==> src/rtl/fpnew_pkg.sv <==
// Minimal subset of the FPnew package: formats, operations and status flags.
package fpnew_pkg;

    typedef enum logic [2:0] {
        FP32    = 3'd0,
        FP64    = 3'd1,
        FP16    = 3'd2,
        FP8     = 3'd3,
        FP16ALT = 3'd4
    } fp_format_e;

    typedef enum logic [3:0] {
        FMADD, FNMSUB, ADD, MUL, DIV, SQRT, SGNJ, MINMAX,
        CMP, CLASSIFY, F2F, F2I, I2F, CPKAB, CPKCD
    } operation_e;

    typedef struct packed {
        logic NV;
        logic DZ;
        logic OF;
        logic UF;
        logic NX;
    } status_t;

    // Bit width of an operand in the given format.
    function automatic int unsigned fp_width(fp_format_e fmt);
        case (fmt)
            FP32:          return 32;
            FP64:          return 64;
            FP16, FP16ALT: return 16;
            FP8:           return 8;
            default:       return 16;
        endcase
    endfunction

endpackage

==> src/rtl/fphub_mult_issuer_if.sv <==
// Host command/response and multiply-unit request/response channels of the issuer.
interface fphub_mult_issuer_if #(
    parameter int unsigned WIDTH = 16
);
    logic                  cmd_valid_i;
    logic                  cmd_ready_o;
    logic [WIDTH-1:0]      cmd_a_i;
    logic [WIDTH-1:0]      cmd_b_i;

    logic [2:0][WIDTH-1:0] operands_o;
    logic                  in_valid_o;
    logic                  in_ready_i;

    logic [WIDTH-1:0]      result_i;
    fpnew_pkg::status_t    status_i;
    logic                  out_valid_i;
    logic                  out_ready_o;

    logic                  rsp_valid_o;
    logic                  rsp_ready_i;
    logic [WIDTH-1:0]      rsp_result_o;
    fpnew_pkg::status_t    rsp_status_o;

    // Environment side: host plus multiply unit.
    modport master (
        output cmd_valid_i, cmd_a_i, cmd_b_i, in_ready_i,
        output result_i, status_i, out_valid_i, rsp_ready_i,
        input  cmd_ready_o, operands_o, in_valid_o, out_ready_o,
        input  rsp_valid_o, rsp_result_o, rsp_status_o
    );

    // Issuer side.
    modport slave (
        input  cmd_valid_i, cmd_a_i, cmd_b_i, in_ready_i,
        input  result_i, status_i, out_valid_i, rsp_ready_i,
        output cmd_ready_o, operands_o, in_valid_o, out_ready_o,
        output rsp_valid_o, rsp_result_o, rsp_status_o
    );
endinterface

==> src/rtl/fphub_mult_issuer.sv <==
// Issues HUB multiplies to an FPnew unit with credit-based flow control,
// buffers results in an in-order FIFO and tracks sticky flags and a done count.
module fphub_mult_issuer #(
    parameter fpnew_pkg::fp_format_e FpFormat = fpnew_pkg::FP16,
    parameter int unsigned           WIDTH    = fpnew_pkg::fp_width(FpFormat),
    parameter int unsigned           DEPTH    = 4
) (
    input  logic                  clk_i,
    input  logic                  rst_i,
    fphub_mult_issuer_if.slave    bus,
    input  logic                  flush_i,
    input  logic                  clear_flags_i,
    output fpnew_pkg::operation_e op_o,
    output logic                  op_mod_o,
    output logic                  flush_o,
    output fpnew_pkg::status_t    fflags_o,
    output logic [15:0]           done_cnt_o
);
    localparam int unsigned CW = $clog2(DEPTH + 1);
    localparam int unsigned PW = $clog2(DEPTH);
    localparam logic [CW:0] DEPTH_V = (CW + 1)'(DEPTH);

    typedef enum logic [1:0] {IDLE, RUN, FLUSH} state_e;

    typedef struct packed {
        logic [WIDTH-1:0]   result;
        fpnew_pkg::status_t status;
    } entry_t;

    state_e             state_q, state_d;
    logic               hold_full_q;
    logic [WIDTH-1:0]   hold_a_q, hold_b_q;
    logic [CW-1:0]      outst_q, fifo_cnt_q;
    logic [PW-1:0]      wr_ptr_q, rd_ptr_q;
    entry_t             fifo_q [DEPTH];
    fpnew_pkg::status_t fflags_q;
    logic [15:0]        done_cnt_q;

    logic               in_flush, in_valid, rsp_valid, cmd_ready;
    logic               cmd_acc, issue, capture, pop;
    logic [CW:0]        in_use;

    // Handshake decode; credits cover both in-flight ops and buffered results.
    assign in_flush  = (state_q == FLUSH);
    assign in_use    = {1'b0, outst_q} + {1'b0, fifo_cnt_q};
    assign in_valid  = hold_full_q && (in_use < DEPTH_V) && !in_flush;
    assign issue     = in_valid && bus.in_ready_i;
    assign cmd_ready = !in_flush && !flush_i && (!hold_full_q || issue);
    assign cmd_acc   = bus.cmd_valid_i && cmd_ready;
    // A response with nothing outstanding (e.g. stale after reset) is dropped.
    assign capture   = bus.out_valid_i && !in_flush && ((outst_q != '0) || issue);
    assign rsp_valid = (fifo_cnt_q != '0) && !in_flush;
    assign pop       = rsp_valid && bus.rsp_ready_i;

    // Output mapping.
    assign bus.cmd_ready_o  = cmd_ready;
    assign bus.in_valid_o   = in_valid;
    assign bus.operands_o   = {hold_b_q, hold_a_q, WIDTH'(0)};
    assign bus.out_ready_o  = 1'b1;
    assign bus.rsp_valid_o  = rsp_valid;
    assign bus.rsp_result_o = fifo_q[rd_ptr_q].result;
    assign bus.rsp_status_o = fifo_q[rd_ptr_q].status;
    assign op_o             = fpnew_pkg::MUL;
    assign op_mod_o         = 1'b0;
    assign flush_o          = in_flush;
    assign fflags_o         = fflags_q;
    assign done_cnt_o       = done_cnt_q;

    // State register.
    always_ff @(posedge clk_i) begin
        if (rst_i) state_q <= IDLE;
        else       state_q <= state_d;
    end

    // Next-state logic; a flush request overrides every other transition.
    always_comb begin
        state_d = state_q;
        case (state_q)
            IDLE:  if (cmd_acc) state_d = RUN;
            RUN:   if (!hold_full_q && !cmd_acc && (outst_q == '0) && (fifo_cnt_q == '0))
                       state_d = IDLE;
            FLUSH: state_d = IDLE;
            default: state_d = IDLE;
        endcase
        if (flush_i) state_d = FLUSH;
    end

    // Holding register, outstanding counter and FIFO pointers; all dropped on flush.
    always_ff @(posedge clk_i) begin
        if (rst_i || in_flush) begin
            hold_full_q <= 1'b0;
            hold_a_q    <= '0;
            hold_b_q    <= '0;
            outst_q     <= '0;
            fifo_cnt_q  <= '0;
            wr_ptr_q    <= '0;
            rd_ptr_q    <= '0;
        end else begin
            if (cmd_acc) begin
                hold_full_q <= 1'b1;
                hold_a_q    <= bus.cmd_a_i;
                hold_b_q    <= bus.cmd_b_i;
            end else if (issue) begin
                hold_full_q <= 1'b0;
            end
            outst_q    <= outst_q + CW'(issue) - CW'(capture);
            fifo_cnt_q <= fifo_cnt_q + CW'(capture) - CW'(pop);
            if (capture) wr_ptr_q <= wr_ptr_q + PW'(1);
            if (pop)     rd_ptr_q <= rd_ptr_q + PW'(1);
        end
    end

    // Result storage; contents are only meaningful below fifo_cnt_q.
    always_ff @(posedge clk_i) begin
        if (capture) fifo_q[wr_ptr_q] <= '{result: bus.result_i, status: bus.status_i};
    end

    // Sticky flags and completion counter survive flush, not reset.
    always_ff @(posedge clk_i) begin
        if (rst_i) begin
            fflags_q   <= '0;
            done_cnt_q <= '0;
        end else begin
            if (clear_flags_i)
                fflags_q <= capture ? bus.status_i : '0;
            else if (capture)
                fflags_q <= fpnew_pkg::status_t'(fflags_q | bus.status_i);
            if (capture) done_cnt_q <= done_cnt_q + 16'd1;
        end
    end

endmodule

==> src/flat_wrapper.sv <==
// flat-port wrapper written by rule: the top's interface ports become plain ports
module fphub_mult_issuer_flat 
#(
    parameter fpnew_pkg::fp_format_e FpFormat = fpnew_pkg::FP16,
    parameter int unsigned           WIDTH    = fpnew_pkg::fp_width(FpFormat),
    parameter int unsigned           DEPTH    = 4
)
  (clk_i, rst_i, flush_i, clear_flags_i, op_o, op_mod_o, flush_o, fflags_o, done_cnt_o, bus_cmd_valid_i, bus_cmd_a_i, bus_cmd_b_i, bus_in_ready_i, bus_result_i, bus_status_i, bus_out_valid_i, bus_rsp_ready_i, bus_cmd_ready_o, bus_operands_o, bus_in_valid_o, bus_out_ready_o, bus_rsp_valid_o, bus_rsp_result_o, bus_rsp_status_o);
  fphub_mult_issuer_if #(.WIDTH(WIDTH)) bus_i ();
  input  logic clk_i;
  input  logic rst_i;
  input  logic flush_i;
  input  logic clear_flags_i;
  output fpnew_pkg::operation_e op_o;
  output logic op_mod_o;
  output logic flush_o;
  output fpnew_pkg::status_t fflags_o;
  output logic [15:0] done_cnt_o;
  input wire logic [$bits(bus_i.cmd_valid_i)-1:0] bus_cmd_valid_i;
  input wire logic [$bits(bus_i.cmd_a_i)-1:0] bus_cmd_a_i;
  input wire logic [$bits(bus_i.cmd_b_i)-1:0] bus_cmd_b_i;
  input wire logic [$bits(bus_i.in_ready_i)-1:0] bus_in_ready_i;
  input wire logic [$bits(bus_i.result_i)-1:0] bus_result_i;
  input wire logic [$bits(bus_i.status_i)-1:0] bus_status_i;
  input wire logic [$bits(bus_i.out_valid_i)-1:0] bus_out_valid_i;
  input wire logic [$bits(bus_i.rsp_ready_i)-1:0] bus_rsp_ready_i;
  output wire logic [$bits(bus_i.cmd_ready_o)-1:0] bus_cmd_ready_o;
  output wire logic [$bits(bus_i.operands_o)-1:0] bus_operands_o;
  output wire logic [$bits(bus_i.in_valid_o)-1:0] bus_in_valid_o;
  output wire logic [$bits(bus_i.out_ready_o)-1:0] bus_out_ready_o;
  output wire logic [$bits(bus_i.rsp_valid_o)-1:0] bus_rsp_valid_o;
  output wire logic [$bits(bus_i.rsp_result_o)-1:0] bus_rsp_result_o;
  output wire logic [$bits(bus_i.rsp_status_o)-1:0] bus_rsp_status_o;
  assign bus_i.cmd_valid_i = bus_cmd_valid_i;
  assign bus_i.cmd_a_i = bus_cmd_a_i;
  assign bus_i.cmd_b_i = bus_cmd_b_i;
  assign bus_i.in_ready_i = bus_in_ready_i;
  assign bus_i.result_i = bus_result_i;
  assign bus_i.status_i = bus_status_i;
  assign bus_i.out_valid_i = bus_out_valid_i;
  assign bus_i.rsp_ready_i = bus_rsp_ready_i;
  assign bus_cmd_ready_o = bus_i.cmd_ready_o;
  assign bus_operands_o = bus_i.operands_o;
  assign bus_in_valid_o = bus_i.in_valid_o;
  assign bus_out_ready_o = bus_i.out_ready_o;
  assign bus_rsp_valid_o = bus_i.rsp_valid_o;
  assign bus_rsp_result_o = bus_i.rsp_result_o;
  assign bus_rsp_status_o = bus_i.rsp_status_o;
  fphub_mult_issuer #(.FpFormat(FpFormat), .WIDTH(WIDTH), .DEPTH(DEPTH)) u_core (.clk_i(clk_i), .rst_i(rst_i), .bus(bus_i), .flush_i(flush_i), .clear_flags_i(clear_flags_i), .op_o(op_o), .op_mod_o(op_mod_o), .flush_o(flush_o), .fflags_o(fflags_o), .done_cnt_o(done_cnt_o));
endmodule
==> config.mk <==
export PLATFORM = ihp-sg13g2
export DESIGN_NAME = fphub_mult_issuer_flat
export DESIGN_NICKNAME = d
export VERILOG_FILES = /design/src/rtl/fpnew_pkg.sv /design/src/rtl/fphub_mult_issuer_if.sv /design/src/rtl/fphub_mult_issuer.sv /design/src/flat_wrapper.sv
export SDC_FILE = /design/constraint.sdc
export NUM_CORES = 1
export LEC_CHECK = 0
export BUFFER_PORTS_ARGS = -buffer_cell sg13g2_buf_2
export CELL_PAD_IN_SITES_DETAIL_PLACEMENT = 1
export CELL_PAD_IN_SITES_GLOBAL_PLACEMENT = 1
export CORE_ASPECT_RATIO = 0.6
export CORE_MARGIN = 25
export CORE_UTILIZATION = 46
export CTS_CLUSTER_DIAMETER = 40
export DETAILED_ROUTE_END_ITERATION = 10
export GPL_TIMING_DRIVEN = 1
export MAX_ROUTING_LAYER = Metal4
export PLACE_DENSITY_LB_ADDON = 0.2
export SYNTH_ARGS = -nofsm -noshare
export SYNTH_HDL_FRONTEND = slang
export SYNTH_SLANG_ARGS = --single-unit
==> constraint.sdc <==
create_clock -name clk_i -period 1.8 [get_ports clk_i]
set_clock_uncertainty 0.05 [all_clocks]
set_input_delay 0.36 -clock clk_i [delete_from_list [all_inputs] [get_ports clk_i]]
set_output_delay 0.36 -clock clk_i [all_outputs]
set_load 0.03 [all_outputs]
## Word-level counts from Yosys, hierarchy flattened

Memories as Yosys holds them, arrays and structs flattened. A register that Yosys moved wholly into a read port is not among the register bits.
Cells that the tools add are included.

| operators by class | value |
|---|---|
| equality and inequality tests | 6 |
| add/subtract/negate cells | 8 |
| muxes and demuxes | 13 |
| $lt $le $gt $ge | 1 |
| reduce and logical (&&, ||, !) cells | 30 |
| bitwise operators | 1 |

Operators by type and width:

| cell | number |
|---|---|
| adder 16 x 1 -> 16 bit, second input constant | 1 |
| two-way mux 5 bit | 3 |
| logical AND 1 bit | 13 |
| two-way mux 2 bit | 5 |
| adder 3 x 1 -> 3 bit | 2 |
| logical NOT 3 bit | 2 |
| inequality test 3 x 2 -> 1 bit, second input constant | 2 |
| nonzero test 3 bit | 2 |
| subtractor 3 x 1 -> 3 bit | 2 |
| OR 5 bit | 1 |
| adder 2 x 1 -> 2 bit, second input constant | 2 |
| adder 3 x 3 -> 4 bit | 1 |
| logical NOT 1 bit | 4 |
| less-than comparator 4 x 3 -> 1 bit, second input constant | 1 |
| two-way mux 1 bit | 4 |
| inequality test 2 x 1 -> 1 bit, second input constant | 2 |
| one-hot mux 2 bit (2 select lines) | 1 |
| AND reduction 2 bit | 2 |
| nonzero test 2 bit | 2 |
| logical OR 1 bit | 3 |
| equality test 2 x 1 -> 1 bit, second input constant | 1 |
| equality test 2 bit, second input constant | 1 |
| logical NOT 2 bit | 1 |
| OR reduction 2 bit | 1 |

| storage, ports and cells | value |
|---|---|
| input bits | 61 |
| output and inout port bits | 100 |
| logic and storage cells | 75 |
| bits in writable memories | 84 |
| flip-flop bits (word level) | 66 |
| memories | 1 |

Memory list:

| memory | words | width | read ports | clocked after Yosys merged registers in | wr ports | RTL line | RTL |
|---|---|---|---|---|---|---|---|
| u_core.fifo_q | 4 | 21 | 1 | 1 | 1 | fphub_mult_issuer.sv:35 | `entry_t fifo_q [DEPTH];` |

## Logic depth before layout (Yosys ltp)

Gate-level depths: netlist of the first run.

| logic depth | value |
|---|---|
| depth in word-level cells | 15 |
| depth in mapped cells | 10 |
| gate-level depth less buffers | 7 |

## Worst setup path after synthesis of the first run

OpenSTA, ideal clock, no wires.

| path | value |
|---|---|
| path kind | in2reg |
| start | in bus_out_valid_i |
| end | mem u_core.fifo_q[1][0] (netlist name) |
| arrival | 1.245 ns |
| path buffers | 3 |
| setup time | 0.122 ns |
| data required time | 1.628 ns |
| slack | 0.383 ns |
| stages on the path | 8 |
| cell sequence | buf_2 nand4_1 o21ai_1 buf_8 nand2_2 nor2_2 buf_8 mux2_1 |

| on the way | value |
|---|---|
| word-level cells in the longest chain between the ends | 4 |

RTL lines:

| item | RTL line | RTL |
|---|---|---|
| start, declared | flat_wrapper.sv:25 | `input wire logic [$bits(bus_i.out_valid_i)-1:0] bus_out_valid_i;` |
| logical AND 1 bit (2 in series) | fphub_mult_issuer.sv:51 | `assign capture = bus.out_valid_i && !in_flush && ((outst_q != '0) \|\| issue);` |
| two-way mux 1 bit | fphub_mult_issuer.sv:115 | `if (capture) fifo_q[wr_ptr_q] <= '{result: bus.result_i, status: bus.status_i};` |
| two-way mux 1 bit (implied by the code) | fphub_mult_issuer.sv:115 |  |
| end, declared | fphub_mult_issuer.sv:35 |  |

No other way between the ends.

## Worst setup path after layout of the first run

| path | value |
|---|---|
| start | reg u_core.state_q[0] |
| end | out bus_cmd_ready_o |

| on the way | value |
|---|---|
| word-level cells in the longest chain between the ends | 6 |
| elaborated cells between the ends (all ways) | 7 |
| those cells by class | eq/ne: 1; reduce/logical: 6 |

RTL lines:

| item | RTL line | RTL |
|---|---|---|
| start, declared | fphub_mult_issuer.sv:30 | `state_e state_q, state_d;` |
| start signal, assigned | fphub_mult_issuer.sv:72 | `else state_q <= state_d;` |
| equality test 2 bit (*) | fphub_mult_issuer.sv:44 | `assign in_flush = (state_q == FLUSH);` |
| logical NOT 1 bit (*) | fphub_mult_issuer.sv:46, fphub_mult_issuer.sv:48 |  |
| logical AND 1 bit | fphub_mult_issuer.sv:46 | `assign in_valid = hold_full_q && (in_use < DEPTH_V) && !in_flush;` |
| logical AND 1 bit | fphub_mult_issuer.sv:47 | `assign issue = in_valid && bus.in_ready_i;` |
| logical OR 1 bit | fphub_mult_issuer.sv:48 | `assign cmd_ready = !in_flush && !flush_i && (!hold_full_q \|\| issue);` |
| logical AND 1 bit (*) | fphub_mult_issuer.sv:48 |  |
| end, declared | flat_wrapper.sv:27 | `output wire logic [$bits(bus_i.cmd_ready_o)-1:0] bus_cmd_ready_o;` |

Mark *: on every way between the ends. The rest lies on a longest branch, timed or not.

==> run summary, run 1 <==
In this run the worst hold path is classified as input port to flop. The I/O pin count is 161. The die boundary width came out at 267 µm. The number of global-route vias before repair came out at 5654. The average detailed-routed wire length per instance came out at 30.0 µm.

The final weighted congestion in routability-driven placement came out at 0.690. Summed over all layers, the global routing overflow is 0. The worst path in the final design needs a cycle of 1.73 ns, including I/O delays and setup. The share of layout cells above drive strength 1 is 0.305. Leaving out fill and tap cells, the most frequent cell in the layout is sg13g2_tiehi.

The number of cell rows came out at 34. By area the synthesized netlist is led by sg13g2_dfrbpq_1 57%, sg13g2_mux2_1 12%, sg13g2_mux4_1 6.1%. Static timing analysis puts the maximum clock frequency at 0.576 GHz.

For this run, the leading register cell type out of synthesis is sg13g2_dfrbpq_1. For the pin with the worst max-slew slack, the measured transition is 0.270 ns. Dividing the final minimum period by the clock period gives 0.964.

The minimum setup slack in the final design came out at 0.0651 ns. The flow ran to the end, but the final reports show violations. The final max-slew violation count came to 0. The count of different cell masters after synthesis came out at 38. IR analysis of the VDD net gives a maximum drop of 10.6 mV. The biggest area contributor in the post-synthesis netlist is sg13g2_dfrbpq_1. The initial antenna violation count is 0. The layout has 1679 filler cells. The worst hold path terminates at u_core.state_q[1]. The number of DRC markers after the initial detailed-route iteration is 167.

The antenna violation net count after detailed routing is 0. The synthesized area per cell came out at 23.2 µm². The first-pass GRT wire length came out at 42900 µm. The number of max-fanout violations in the final report is 1. At the later pin of the worst-skew pair, clock insertion delay measures 0.37 ns. The required time at the worst-slack endpoint came out at 1.39 ns. The worst setup path category is flop to output port. The maximum number of pins on one net before global-route repair is 17. The final routed wirelength across all metal layers is 27900 µm. The initial cell density of the core is 0.469. The tap cell instance count came out at 0. The share of the Yosys chip area taken by registers is 0.571. The depth of the most critical reg-to-reg path came out at 9.

The element type at the critical path end is an output port. The area of the mapped netlist is 0.0130 mm². The worst flop-to-flop path endpoint is u_core.fifo_q[2][7]. Along the worst hold path, the cell count comes to 2. The clock transition at the registers of the reported paths is 0.02 ns. In this run the tightest slew margin relative to its limit is 0.892.

The cell count after synthesis came out at 562. Setup violations remaining at the end of the flow were counted as 0. The first-pass detailed-route iteration total is 4. The clock drives 152 sinks. The die covers 0.0482 mm². The number of max-cap violations came out at 0. Measured along the y axis, the die boundary spans 180 µm. The total DRC errors in the routed layout came out at 0. The clock passes through at most 3 buffers.

In this run the critical register-to-register path is launched from u_core.state_q[0]. The worst setup path is launched from a flop. The launch point of the worst hold path is rst_i.

The total power density per cell area is 560 mW/mm². The overall fraction of global-route tracks in use is 0.105. The area growth from synthesis to final layout came out at 30.8%.

The checks that failed: fanout limit. The net count of the finished layout came out at 985. The final-layout worst hold slack came out at 0.0834 ns. For this design the static power due to leakage is 702 nW. The half-perimeter wire length after placement is 21500 µm. TritonCTS built the clock tree. The buffer cell driving the clock tree root is sg13g2_buf_8. Of all nets on the critical path, the largest fanout is 6. The worst setup path startpoint is u_core.state_q[0]. Hold repair after CTS inserted 0 buffers. The setup slack after placement came out at 0.0115 ns. Synthesis inferred 152 register bits. The register-to-register setup slack came out at 0.20 ns. The antenna diode instance count is 0. The Yosys warning count came out at 1. The count of port buffers added during placement is 138. In this run the number of H-tree levels came out at 5. In this run, CTS created clock tree buffers numbering 49.

The via total after detailed routing is 4985. The core region is 0.0278 mm². The per-cell via count in the routed design is 5.36. The endpoint arrival time on the critical path came out at 1.32 ns. Setup repair after global routing could not meet its margin everywhere. The share of Yosys cell area claimed by the top area cell type came out at 0.571. The number of failing hold endpoints at the final stage came out at 0. In the layout the commonest cells are 155 x sg13g2_tiehi, 149 x sg13g2_dfrbpq_1, 149 x sg13g2_buf_2, 87 x sg13g2_mux2_1, 41 x sg13g2_nand2_1.
cell type report:
type | count | area (µm²) | area share
clock buffer | 49 | 1500 | 0.0882
multi-input combinational | 340 | 4800 | 0.282
timing repair buffer | 200 | 1950 | 0.114
clock inverter | 8 | 43.5 | 0.00255
tie | 174 | 1260 | 0.0741
sequential | 152 | 7450 | 0.437
inverter | 7 | 43.5 | 0.00255
cell families (layout without fill, tap and decap cells):
kind of cell | after synthesis | count (layout) | synth area share
other | 2 | 174 | 0.00111
muxes | 108 | 108 | 0.182
and+or+nand+nor | 156 | 156 | 0.110
xor gates and xnor gates | 21 | 21 | 0.0234
DFF | 152 | 152 | 0.571
buffers and inverters | 68 | 264 | 0.0596
AOI/OAI and AO/OA | 55 | 55 | 0.0529
critical path: stages, from the launching register on:
cell,delay (ns)
sg13g2_dfrbpq_1,0.18
sg13g2_nand2b_2,0.11
sg13g2_inv_4,0.04
sg13g2_nor4_2,0.11
sg13g2_nand3_1,0.13
sg13g2_buf_2,0.13
sg13g2_nand2_1,0.06
sg13g2_and2_1,0.10
sg13g2_buf_4,0.11
synth_stat cells (6+ instances only):
| cell | instances |
|---|---|
| sg13g2_inv_1 | 6 |
| sg13g2_a22oi_1 | 6 |
| sg13g2_buf_8 | 15 |
| sg13g2_nand2_1 | 41 |
| sg13g2_dfrbpq_1 | 152 |
| sg13g2_nand4_1 | 7 |
| sg13g2_and2_1 | 8 |
| sg13g2_buf_1 | 36 |
| sg13g2_nand2_2 | 31 |
| sg13g2_mux4_1 | 21 |
| sg13g2_nor2_1 | 30 |
| sg13g2_xor2_1 | 14 |
| sg13g2_nand3_1 | 14 |
| sg13g2_mux2_1 | 87 |
| sg13g2_a21oi_2 | 31 |
| sg13g2_xnor2_1 | 7 |
| sg13g2_a21oi_1 | 10 |
where the power goes:
| part | switching, W | internal [W] |
|---|---|---|
| Combinational | 0.000469 | 0.000358 |
| Clock | 0.00118 | 0.00265 |
| Sequential | 0.0000636 | 0.00483 |
| Total | 0.00172 | 0.00783 |
repair_timing:
action / 4_1_cts / 5_1_grt
resized for setup: 1 / 6
setup endpoints to repair: 5 / 30
endpoints found under the hold margin: 0 / 0
pin swaps: 1 / 2
setup buffers: 1 / 6
sequential cells by signal, indices dropped and copies added, names as in the netlist, named ones only:
name                count
u_core.state_q          2
u_core.done_cnt_o      16
u_core.hold_b_q        16
u_core.hold_a_q        16
u_core.hold_full_q      1
u_core.outst_q          3
u_core.wr_ptr_q         2
u_core.fflags_o         5
u_core.fifo_cnt_q       3
u_core.fifo_q          84
u_core.rd_ptr_q         2
per-stage QoR:
stage	utilization	instance area, µm²	setup TNS, ns	power [W]	instances
floorplan	-	14300	0	0.00547	734
global placement	0.554	15400	0	0.00572	865
detailed placement	0.555	15400	0	0.00575	866
CTS	0.611	17000	-0.0347	0.00960	924
global route	0.613	17100	-0.0878	0.00984	930
finish	0.613	17100	0	0.00955	930
worst max path at each step:
stage                                  endpoint  slack, ns  cells after the start
after floorplan             u_core.fifo_q[1][0]       0.38                      8
after global placement    u_core.done_cnt_o[15]       0.11                      7
after detailed placement  u_core.done_cnt_o[15]       0.01                      7
after CTS                  bus_rsp_result_o[15]      -0.02                      3
after global routing            bus_cmd_ready_o      -0.09                      8
final                           bus_cmd_ready_o       0.07                      8
routing by layer:
layer | vias up | wire, µm | track usage
Metal1 | 2624 | - | -
Metal2 | 2335 | 16300 | 0.201
Metal3 | 26 | 11300 | 0.113
Metal4 | 0 | 224 | 0
Metal5 | - | 0 | -
Power figures use the tool's default switching activity.
==> run 2: changes to the inputs <==
--- a/config.mk
+++ b/config.mk
@@ -16,6 +16,7 @@
 export GPL_TIMING_DRIVEN = 1
 export MAX_ROUTING_LAYER = Metal4
 export PLACE_DENSITY_LB_ADDON = 0.2
+export SLEW_MARGIN = 25
 export SYNTH_ARGS = -nofsm -noshare
 export SYNTH_HDL_FRONTEND = slang
 export SYNTH_SLANG_ARGS = --single-unit
==> constraint.sdc (replaced) <==
create_clock -name clk_i -period 1.8 [get_ports clk_i]
set_clock_uncertainty 0.05 [all_clocks]
set_input_delay 0.27 -clock clk_i [delete_from_list [all_inputs] [get_ports clk_i]]
set_output_delay 0.27 -clock clk_i [all_outputs]
set_load 0.03 [all_outputs]
==> run 2 against run 1 <==
Compared with the run above:
- the run still ends with fanout limit unresolved
- worst hold slack lost 0.058 ns
- via count shrank 2.5%
- clock-buffer cell count is the same
- critical path depth is the same
- sequential share of layout area grew 0.32 points
- combinational power is essentially flat
- setup slack gained 0.024 ns
- wire length shrank 0.38%
- final cell count shrank 0.86%
- first-iteration DRC count grew 25%
- clock power is essentially flat
==> run summary, run 2 (synthesis results as in run 1) <==
The run finished, with violations left. The final reports fail on fanout limit. The total power density per cell area came out at 565 mW/mm² (+0.89%). The number of failing hold endpoints at the final stage came out at 0 (unchanged). The final-layout worst hold slack was 0.0252 ns (-0.0582 ns). The maximum fanout along the worst path is 6 (unchanged). The height of the die is 180 µm (unchanged). The number of buffers created by CTS was 49 (unchanged). The achievable frequency came out at 0.584 GHz (+1.4%).

The Metal4 demand-to-capacity share in global routing came out at 0.00106 (+0.00106). The share of layout cells above drive strength 1 is 0.299 (-0.00603). The endpoint arrival time on the critical path came to 1.91 ns (+0.59 ns). The slew at the pin closest to its max-slew limit is 0.276 ns (+0.00578 ns). In this run the critical register-to-register path is launched from u_core.hold_full_q. The type of the tightest min-delay check is input port to flop. The worst setup path is launched from a flop.

The clock latency on the worst-skew pair is 0.36 ns (about the same). The switching power share of the total is 0.180 (+0.000489). The initial antenna violation count is 0 (unchanged). The worst slew margin relative to its limit came out at 0.890 (-0.00230).

The via total after detailed routing came out at 4859 (-2.5%). The H-tree depth reported by CTS came to 5 (unchanged). The average detailed-routed wire length per instance came to 30.1 µm (+0.48%).

The setup total negative slack is 0 ns (unchanged). The maximum count of clock buffers along a single path came out at 3 (unchanged). The initial cell density of the core is 0.469 (unchanged). The post-layout total power is 0.00956 W (+0.11%). The final max-slew violation count is 0 (unchanged).

The share of the cycle needed by the critical path after routing came to 0.951 (-0.0132). The number of DRC markers after the initial detailed-route iteration came out at 208 (+25%). The I/O pin count is 161 (unchanged). The count of buffer and inverter cells on the critical path is 3 (unchanged). In the layout the commonest cells are 155 x sg13g2_tiehi, 151 x sg13g2_dfrbpq_1, 147 x sg13g2_buf_2, 87 x sg13g2_mux2_1, 41 x sg13g2_nand2_1. The portion of total power attributed to the clock network is 0.401 (about the same).

The clock period minus final worst setup slack came out at 1.71 ns (-0.0237 ns). The cell area after placement is 0.0153 mm² (-0.78%). The net count of the finished layout is 977 (-0.81%). The overall fraction of global-route tracks in use is 0.106 (+0.000676). The filler cell count is 1671 (-0.48%).

The peak ir drop on the vdd network is 6.22 mV (-41%). The largest incremental delay on the critical path was 0.41 ns (+0.23 ns). The depth of the most critical reg-to-reg path is 8 (-1). By startpoint and endpoint, the worst setup path is classified as flop to flop. The internal power component came to 0.00784 W (about the same). The endpoint identified for the worst register-to-register timing path is u_core.state_q[0]. The register with the most flip-flops in the final layout is u_core.fifo_q. The antenna diode instance count came out at 0 (unchanged). The count of endpoints failing setup in the final report was 0 (unchanged). The number of cell rows came to 34 (unchanged). The tap cell instance count is 0 (unchanged). The antenna violation net count after detailed routing was 0 (unchanged). The required time at the worst-slack endpoint is 1.99 ns (+0.60 ns). The static power due to leakage came out at 714 nW (+1.7%). TritonCTS built the clock tree. The die boundary width is 267 µm (unchanged). The first-pass detailed-route iteration total is 4 (unchanged).

The largest individual stage delay along the critical path comes from the cell sg13g2_dlygate4sd3_1. Walking the worst path, the cells encountered are inv_1, nor4_2, nand3_1, buf_1, a21oi_2, a21oi_1, nor4_1, dlygate4sd3_1. The final core utilization is 0.608 (-0.00476). The total net switching power is 0.00172 W (+0.38%).

The total overflow reported by the global router is 0 (unchanged). The clock sink count is 152 (unchanged). The final routed wirelength across all metal layers came out at 27800 µm (-0.38%).

The first-pass GRT wire length is 43200 µm (+0.77%). The register-to-register setup slack came out at 0.09 ns (-0.11 ns). The buffer cell driving the clock tree root is sg13g2_buf_8.

The per-cell via count in the routed design is 5.27 (-1.7%). The library cell used most frequently in the layout, excluding fill and tap cells, is sg13g2_tiehi. The number of max-cap violations came to 0 (unchanged). The cell depth of the worst min-delay path came to 3 (+1). The worst hold path terminates at u_core.hold_b_q[5]. The final weighted congestion in routability-driven placement is 0.680 (-1.5%). The worst hold path begins at bus_cmd_b_i[5]. The Metal3 track demand over resource came to 0.113 (+0.000278). The fraction of power consumed by sequential logic came out at 0.512 (about the same). The relative contribution of combinational cells to total power is 0.086 (about the same). The Metal2 layer usage reported by global route is 0.202 (+0.000795).

The maximum number of pins on one net before global-route repair came out at 17 (unchanged). The half-perimeter wire length after placement came to 21800 µm (+1.1%). The number of flip-flops under the largest register name is 84 (unchanged). The worst setup path is captured at a flop. The area of the core came out at 0.0278 mm² (unchanged). The total DRC errors in the routed layout is 0 (unchanged). The number of max-fanout violations in the final report is 1 (unchanged). The clock transition at the registers of the reported paths is 0.03 ns (about the same). The number of global-route vias before repair came out at 5697 (+0.76%). The area of the die was 0.0482 mm² (unchanged). The count of port buffers added during placement came out at 138 (unchanged). The area of all placed cells without fillers is 0.0169 mm² (-0.78%).

The area growth from synthesis to final layout is 29.8%. The busiest metal layer after global routing is Metal2. The gate family responsible for the most delay along the worst path is buffers and inverters.
run 2: worst max path at each step:
stage | startpoint | endpoint | slack (ns) | cells past startpoint
after detailed placement | bus_out_valid_i | u_core.fifo_q[0][3] | 0.17 | 7
final | u_core.hold_full_q | u_core.state_q[0] | 0.09 | 8
after global placement | bus_out_valid_i | u_core.done_cnt_o[15] | 0.20 | 7
after global routing | u_core.fifo_cnt_q[1] | u_core.state_q[0] | -0.002 | 8
after CTS | flop | bus_rsp_result_o[15] | 0.07 | 4
after floorplan | u_core.done_cnt_o[1] | u_core.done_cnt_o[15] | 0.43 | 8
run 2: metrics by stage:
step | setup WS, ns | instances
6_report | 0.0888 | 922
5_1_grt | -0.00232 | 922
2_1_floorplan | 0.425 | 734
3_5_place_dp | 0.170 | 861
4_1_cts | 0.0731 | 922
3_3_place_gp | 0.202 | 860
run 2: final cells by class:
cell class	instances	area, µm²	share of cell area
clock buffers	49	1500	0.0889
clock inverters	8	43.5	0.00257
inverters	7	43.5	0.00257
multi-input cells	340	4800	0.284
flip-flops and latches	152	7450	0.440
tie cells	174	1260	0.0746
repair buffers	192	1820	0.107
run 2: power by group through the flow:
stage	clock (W)	combinational [W]	sequential, W
6_report	0.00383	0.000827	0.00490
5_1_grt	0.00405	0.000897	0.00491
4_1_cts	0.00387	0.000830	0.00490
3_5_place_dp	0	0.000821	0.00494
3_3_place_gp	0	0.000804	0.00493
2_1_floorplan	0	0.000540	0.00493
run 2: tightest hold or removal path, delay by kind of cell:
kind / cells / cell delay, ns
buf+inv: 1 / 0.06
simple gates: 1 / 0.03
compound gates: 1 / 0.04
run 2: metal layers:
metal   wire [µm]  share of wire  vias up
Metal1          -              -     2607
Metal2      16600           0.60     2232
Metal3      11000           0.40       20
Metal4        130         0.0047        0
Metal5          0              0        -
run 2: repair_timing:
action	4_1_cts	5_1_grt
hold buffers	3	0
resized for setup	0	2
gates cloned	0	0
setup endpoints to repair	1	3
pin swaps	1	0
endpoints found under the hold margin	2	0
setup buffers	1	0
==> run 3: changes to the inputs <==
--- a/config.mk
+++ b/config.mk
@@ -5,17 +5,19 @@
 export SDC_FILE = /design/constraint.sdc
 export NUM_CORES = 1
 export LEC_CHECK = 0
+export ABC_AREA = 1
 export BUFFER_PORTS_ARGS = -buffer_cell sg13g2_buf_2
 export CELL_PAD_IN_SITES_DETAIL_PLACEMENT = 1
 export CELL_PAD_IN_SITES_GLOBAL_PLACEMENT = 1
 export CORE_ASPECT_RATIO = 0.6
 export CORE_MARGIN = 25
-export CORE_UTILIZATION = 46
+export CORE_UTILIZATION = 43
 export CTS_CLUSTER_DIAMETER = 40
 export DETAILED_ROUTE_END_ITERATION = 10
 export GPL_TIMING_DRIVEN = 1
 export MAX_ROUTING_LAYER = Metal4
-export PLACE_DENSITY_LB_ADDON = 0.2
+export PLACE_DENSITY_LB_ADDON = 0.1
+export SKIP_CTS_REPAIR_TIMING = 1
 export SLEW_MARGIN = 25
 export SYNTH_ARGS = -nofsm -noshare
 export SYNTH_HDL_FRONTEND = slang
==> run 3 against run 2 <==
Compared with the run above:
- wire length increased by 5.8%
- design area decreased by 0.46%
- critical endpoint is now u_core.fifo_q[1][2]
- the flow still finishes with violations (fanout limit)
- sequential share of layout area increased by 0.20 points
- critical path depth increased by 4
==> run summary, run 3 <==
The endpoint of the worst hold-timing path is u_core.done_cnt_o[12]. The share of Yosys cell area claimed by the top area cell type is 0.583 (+0.0119). The buffer cell driving the clock tree root is sg13g2_buf_8.

TritonCTS built the clock tree. The worst setup path is launched from a flop. The fraction of power consumed by sequential logic was 0.502 (-0.010).

The synthesized flop and latch total came out at 152 (unchanged). The height of the die is 184 µm (+1.7%). The average detailed-routed wire length per instance is 25.3 µm (-16%). The storage element area came to 0.00745 mm² (unchanged). The most common cell after layout, fill and taps aside is sg13g2_nand2_1. The achievable frequency is 0.596 GHz (+1.9%).

The switching power share of the total came to 0.215 (+0.0352). The maximum fanout along the worst path came out at 8 (+2). The via total after detailed routing was 5919 (+22%).

The worst slew margin relative to its limit is 0.900 (+0.0103). The portion of total power attributed to the clock network came out at 0.361 (-0.040). The total overflow reported by the global router came out at 0 (unchanged). The total net switching power is 0.00228 W (+33%). The initial cell density of the core came out at 0.448 (-0.0205). The count of different cell masters after synthesis is 29 (-24%).

The clock sink count came out at 152 (unchanged). The die boundary width was 273 µm (+1.9%). Setup repair after global routing left no endpoint under its margin. The critical path in this run is classified as flop to flop. The element type at the critical path end is a flop. The endpoint arrival time on the critical path is 1.87 ns (-0.04 ns).

The area of the core is 0.0285 mm² (+2.4%). In the synthesized netlist, the cells that appear most often are 165 x sg13g2_nand2_1, 152 x sg13g2_dfrbpq_1, 123 x sg13g2_o21ai_1, 90 x sg13g2_a21oi_1, 73 x sg13g2_inv_1. The required time at the worst-slack endpoint came out at 1.99 ns (about the same).

The post-layout instance count excluding filler cells was 1163 (+26%). The area growth from synthesis to final layout came out at 31.8%. The count of endpoints failing setup in the final report is 0 (unchanged). The I/O pin count came out at 161 (unchanged). The number of flip-flops under the largest register name is 84 (unchanged). The worst register-to-register path ends at u_core.fifo_q[1][2]. The number of DRC markers after the initial detailed-route iteration came to 186 (-11%). The count of port buffers added during placement is 138 (unchanged). The dominant cell by count in the synthesized netlist is sg13g2_nand2_1. The number of buffers created by CTS is 49 (unchanged). The multi-input gate area in the final layout is 0.00424 mm² (-12%). The share of the cycle needed by the critical path after routing is 0.933 (-0.0180). The number of cell rows came out at 34 (unchanged). The net count of the finished layout came out at 1218 (+25%). The clock period minus final worst setup slack is 1.68 ns (-0.0324 ns). The register bank with the most flops is u_core.fifo_q. The overall fraction of global-route tracks in use is 0.109 (+0.00271). The total power density per cell area came out at 630 mW/mm² (+11%). The number of instances in the synthesized netlist came out at 791 (+41%). The share of layout cells above drive strength 1 came out at 0.197 (-0.102). The antenna violation net count after detailed routing came out at 0 (unchanged). After synthesis, the cell types taking the most area are sg13g2_dfrbpq_1 58%, sg13g2_nand2_1 9.4%, sg13g2_o21ai_1 8.7%.

The static power due to leakage came out at 710 nW (-0.58%). The half-perimeter wire length after placement is 23300 µm (+7.1%). The final weighted congestion in routability-driven placement is 0.639 (-6.0%).

The initial antenna violation count came out at 0 (unchanged). The proportion of synthesized chip area in sequential cells is 0.583 (+0.0119). The number of max-fanout violations in the final report came to 1 (unchanged). sg13g2_dfrbpq_1 takes more of the synthesized area than any other cell. The setup total negative slack was 0 ns (unchanged). The total DRC errors in the routed layout is 0 (unchanged). The maximum number of pins on one net before global-route repair is 17 (unchanged).

The post-layout total power came out at 0.0106 W (+11%). The cell depth of the worst min-delay path was 2 (-1). The area of the die came to 0.0500 mm² (+3.7%).

The peak ir drop on the vdd network came out at 9.84 mV (+58%). In this run the most critical hold path is launched from rst_i. The number of max-cap violations came out at 0 (unchanged). The maximum count of clock buffers along a single path came out at 3 (unchanged). The final routed wirelength across all metal layers came to 29400 µm (+5.8%). The Yosys warning count came to 1 (unchanged).

In this run the critical register-to-register path is launched from u_core.state_q[0]. The final max-slew violation count came out at 0 (unchanged). The H-tree depth reported by CTS is 5 (unchanged). The per-cell via count in the routed design is 5.09 (-3.4%).

The first-pass GRT wire length is 46000 µm (+6.5%). The number of global-route vias before repair came out at 6663 (+17%). The type of the tightest min-delay check is input port to flop. The most used flip-flop cell after synthesis is sg13g2_dfrbpq_1. In the layout the commonest cells are 162 x sg13g2_nand2_1, 155 x sg13g2_tiehi, 153 x sg13g2_buf_2, 151 x sg13g2_dfrbpq_1, 123 x sg13g2_o21ai_1. The post-placement cell count came out at 1104 (+28%).

The final reports fail on fanout limit. The first-pass detailed-route iteration total came out at 4 (unchanged). The clock latency on the worst-skew pair is 0.36 ns (about the same). The register-to-register setup slack is 0.12 ns (+0.03 ns). The internal power component is 0.00832 W (+6.2%). The slew at the pin closest to its max-slew limit is 0.250 ns (-0.0259 ns). The filler cell count came out at 1937 (+16%). The number of failing hold endpoints at the final stage is 0 (unchanged). The depth of the most critical reg-to-reg path is 12 (+4). The tap cell instance count is 0 (unchanged). The flow ran to the end, but the final reports show violations.

The synthesized area per cell is 16.1 µm² (-30%). The clock transition at the registers of the reported paths came out at 0.03 ns (about the same). The relative contribution of combinational cells to total power came out at 0.137 (+0.051). The antenna diode instance count is 0 (unchanged). The area of the mapped netlist came out at 0.0128 mm² (-2.0%).
-- run 3: critical path: stages (launching register included) --
cell             delay (ns)
sg13g2_dfrbpq_1        0.20
sg13g2_nor2_2          0.09
sg13g2_nor2_2          0.05
sg13g2_nor2b_2         0.11
sg13g2_nand3_1         0.18
sg13g2_nand2_2         0.07
sg13g2_nand2_2         0.15
sg13g2_nor2_2          0.14
sg13g2_nand2b_1        0.11
sg13g2_buf_2           0.14
sg13g2_buf_2           0.14
sg13g2_nand2_1         0.06
sg13g2_o21ai_1         0.05
-- run 3: cell families (layout without fill, tap and decap cells) --
| kind of cell | count (synthesis) | after routing | synth area share |
|---|---|---|---|
| compound gates | 234 | 234 | 0.169 |
| xor+xnor | 8 | 8 | 0.00909 |
| buf+inv | 147 | 347 | 0.0854 |
| flops | 152 | 152 | 0.583 |
| other cells | 2 | 174 | 0.00114 |
| simple gates | 248 | 248 | 0.152 |
-- run 3: worst max-delay path by stage --
| stage | depth (start not counted) | to | from | slack, ns |
|---|---|---|---|---|
| 3_3_place_gp | 11 | u_core.fifo_q[1][18] | u_core.state_q[0] | 0.17 |
| 5_1_grt | 11 | u_core.fifo_q[1][3] | u_core.state_q[0] | 0.002 |
| 2_1_floorplan | 12 | u_core.hold_a_q[0] | u_core.state_q[0] | 0.34 |
| 4_1_cts | 6 | bus_rsp_result_o[9] | flop | -0.03 |
| 6_report | 12 | u_core.fifo_q[1][2] | u_core.state_q[0] | 0.12 |
| 3_5_place_dp | 11 | u_core.fifo_q[2][8] | u_core.state_q[0] | 0.04 |
-- run 3: power groups by stage --
stage | clock, W | sequential (W) | combinational (W)
finish | 0.00383 | 0.00532 | 0.00145
floorplan | 0 | 0.00535 | 0.000920
CTS | 0.00388 | 0.00532 | 0.00147
global placement | 0 | 0.00535 | 0.00142
global route | 0.00404 | 0.00536 | 0.00162
detailed placement | 0 | 0.00536 | 0.00146
-- run 3: final cells by class --
| cell class | count | area share |
|---|---|---|
| Multi-Input combinational cell | 490 | 0.252 |
| Sequential cell | 152 | 0.442 |
| Clock inverter | 8 | 0.00259 |
| Tie cell | 174 | 0.0750 |
| Clock buffer | 49 | 0.0893 |
| Timing Repair Buffer | 215 | 0.114 |
| Inverter | 75 | 0.0249 |
-- run 3: through the flow --
stage                     hold slack (ns)  instance area, µm²  worst slack, ns   util
after floorplan                     0.218               14000            0.341      -
after global placement              0.226               15200            0.171  0.535
after detailed placement            0.227               15200           0.0426  0.535
after CTS                          0.0148               16800          -0.0285  0.589
after global routing               0.0106               16800          0.00188  0.591
final                              0.0403               16800            0.121  0.591
-- run 3: routing by layer --
metal / up-vias / track usage / wire [µm]
Metal4: 0 / 0.0000867 / 142
Metal2: 2641 / 0.191 / 16100
Metal5: - / - / 0
Metal3: 26 / 0.129 / 13100
Metal1: 3252 / - / -
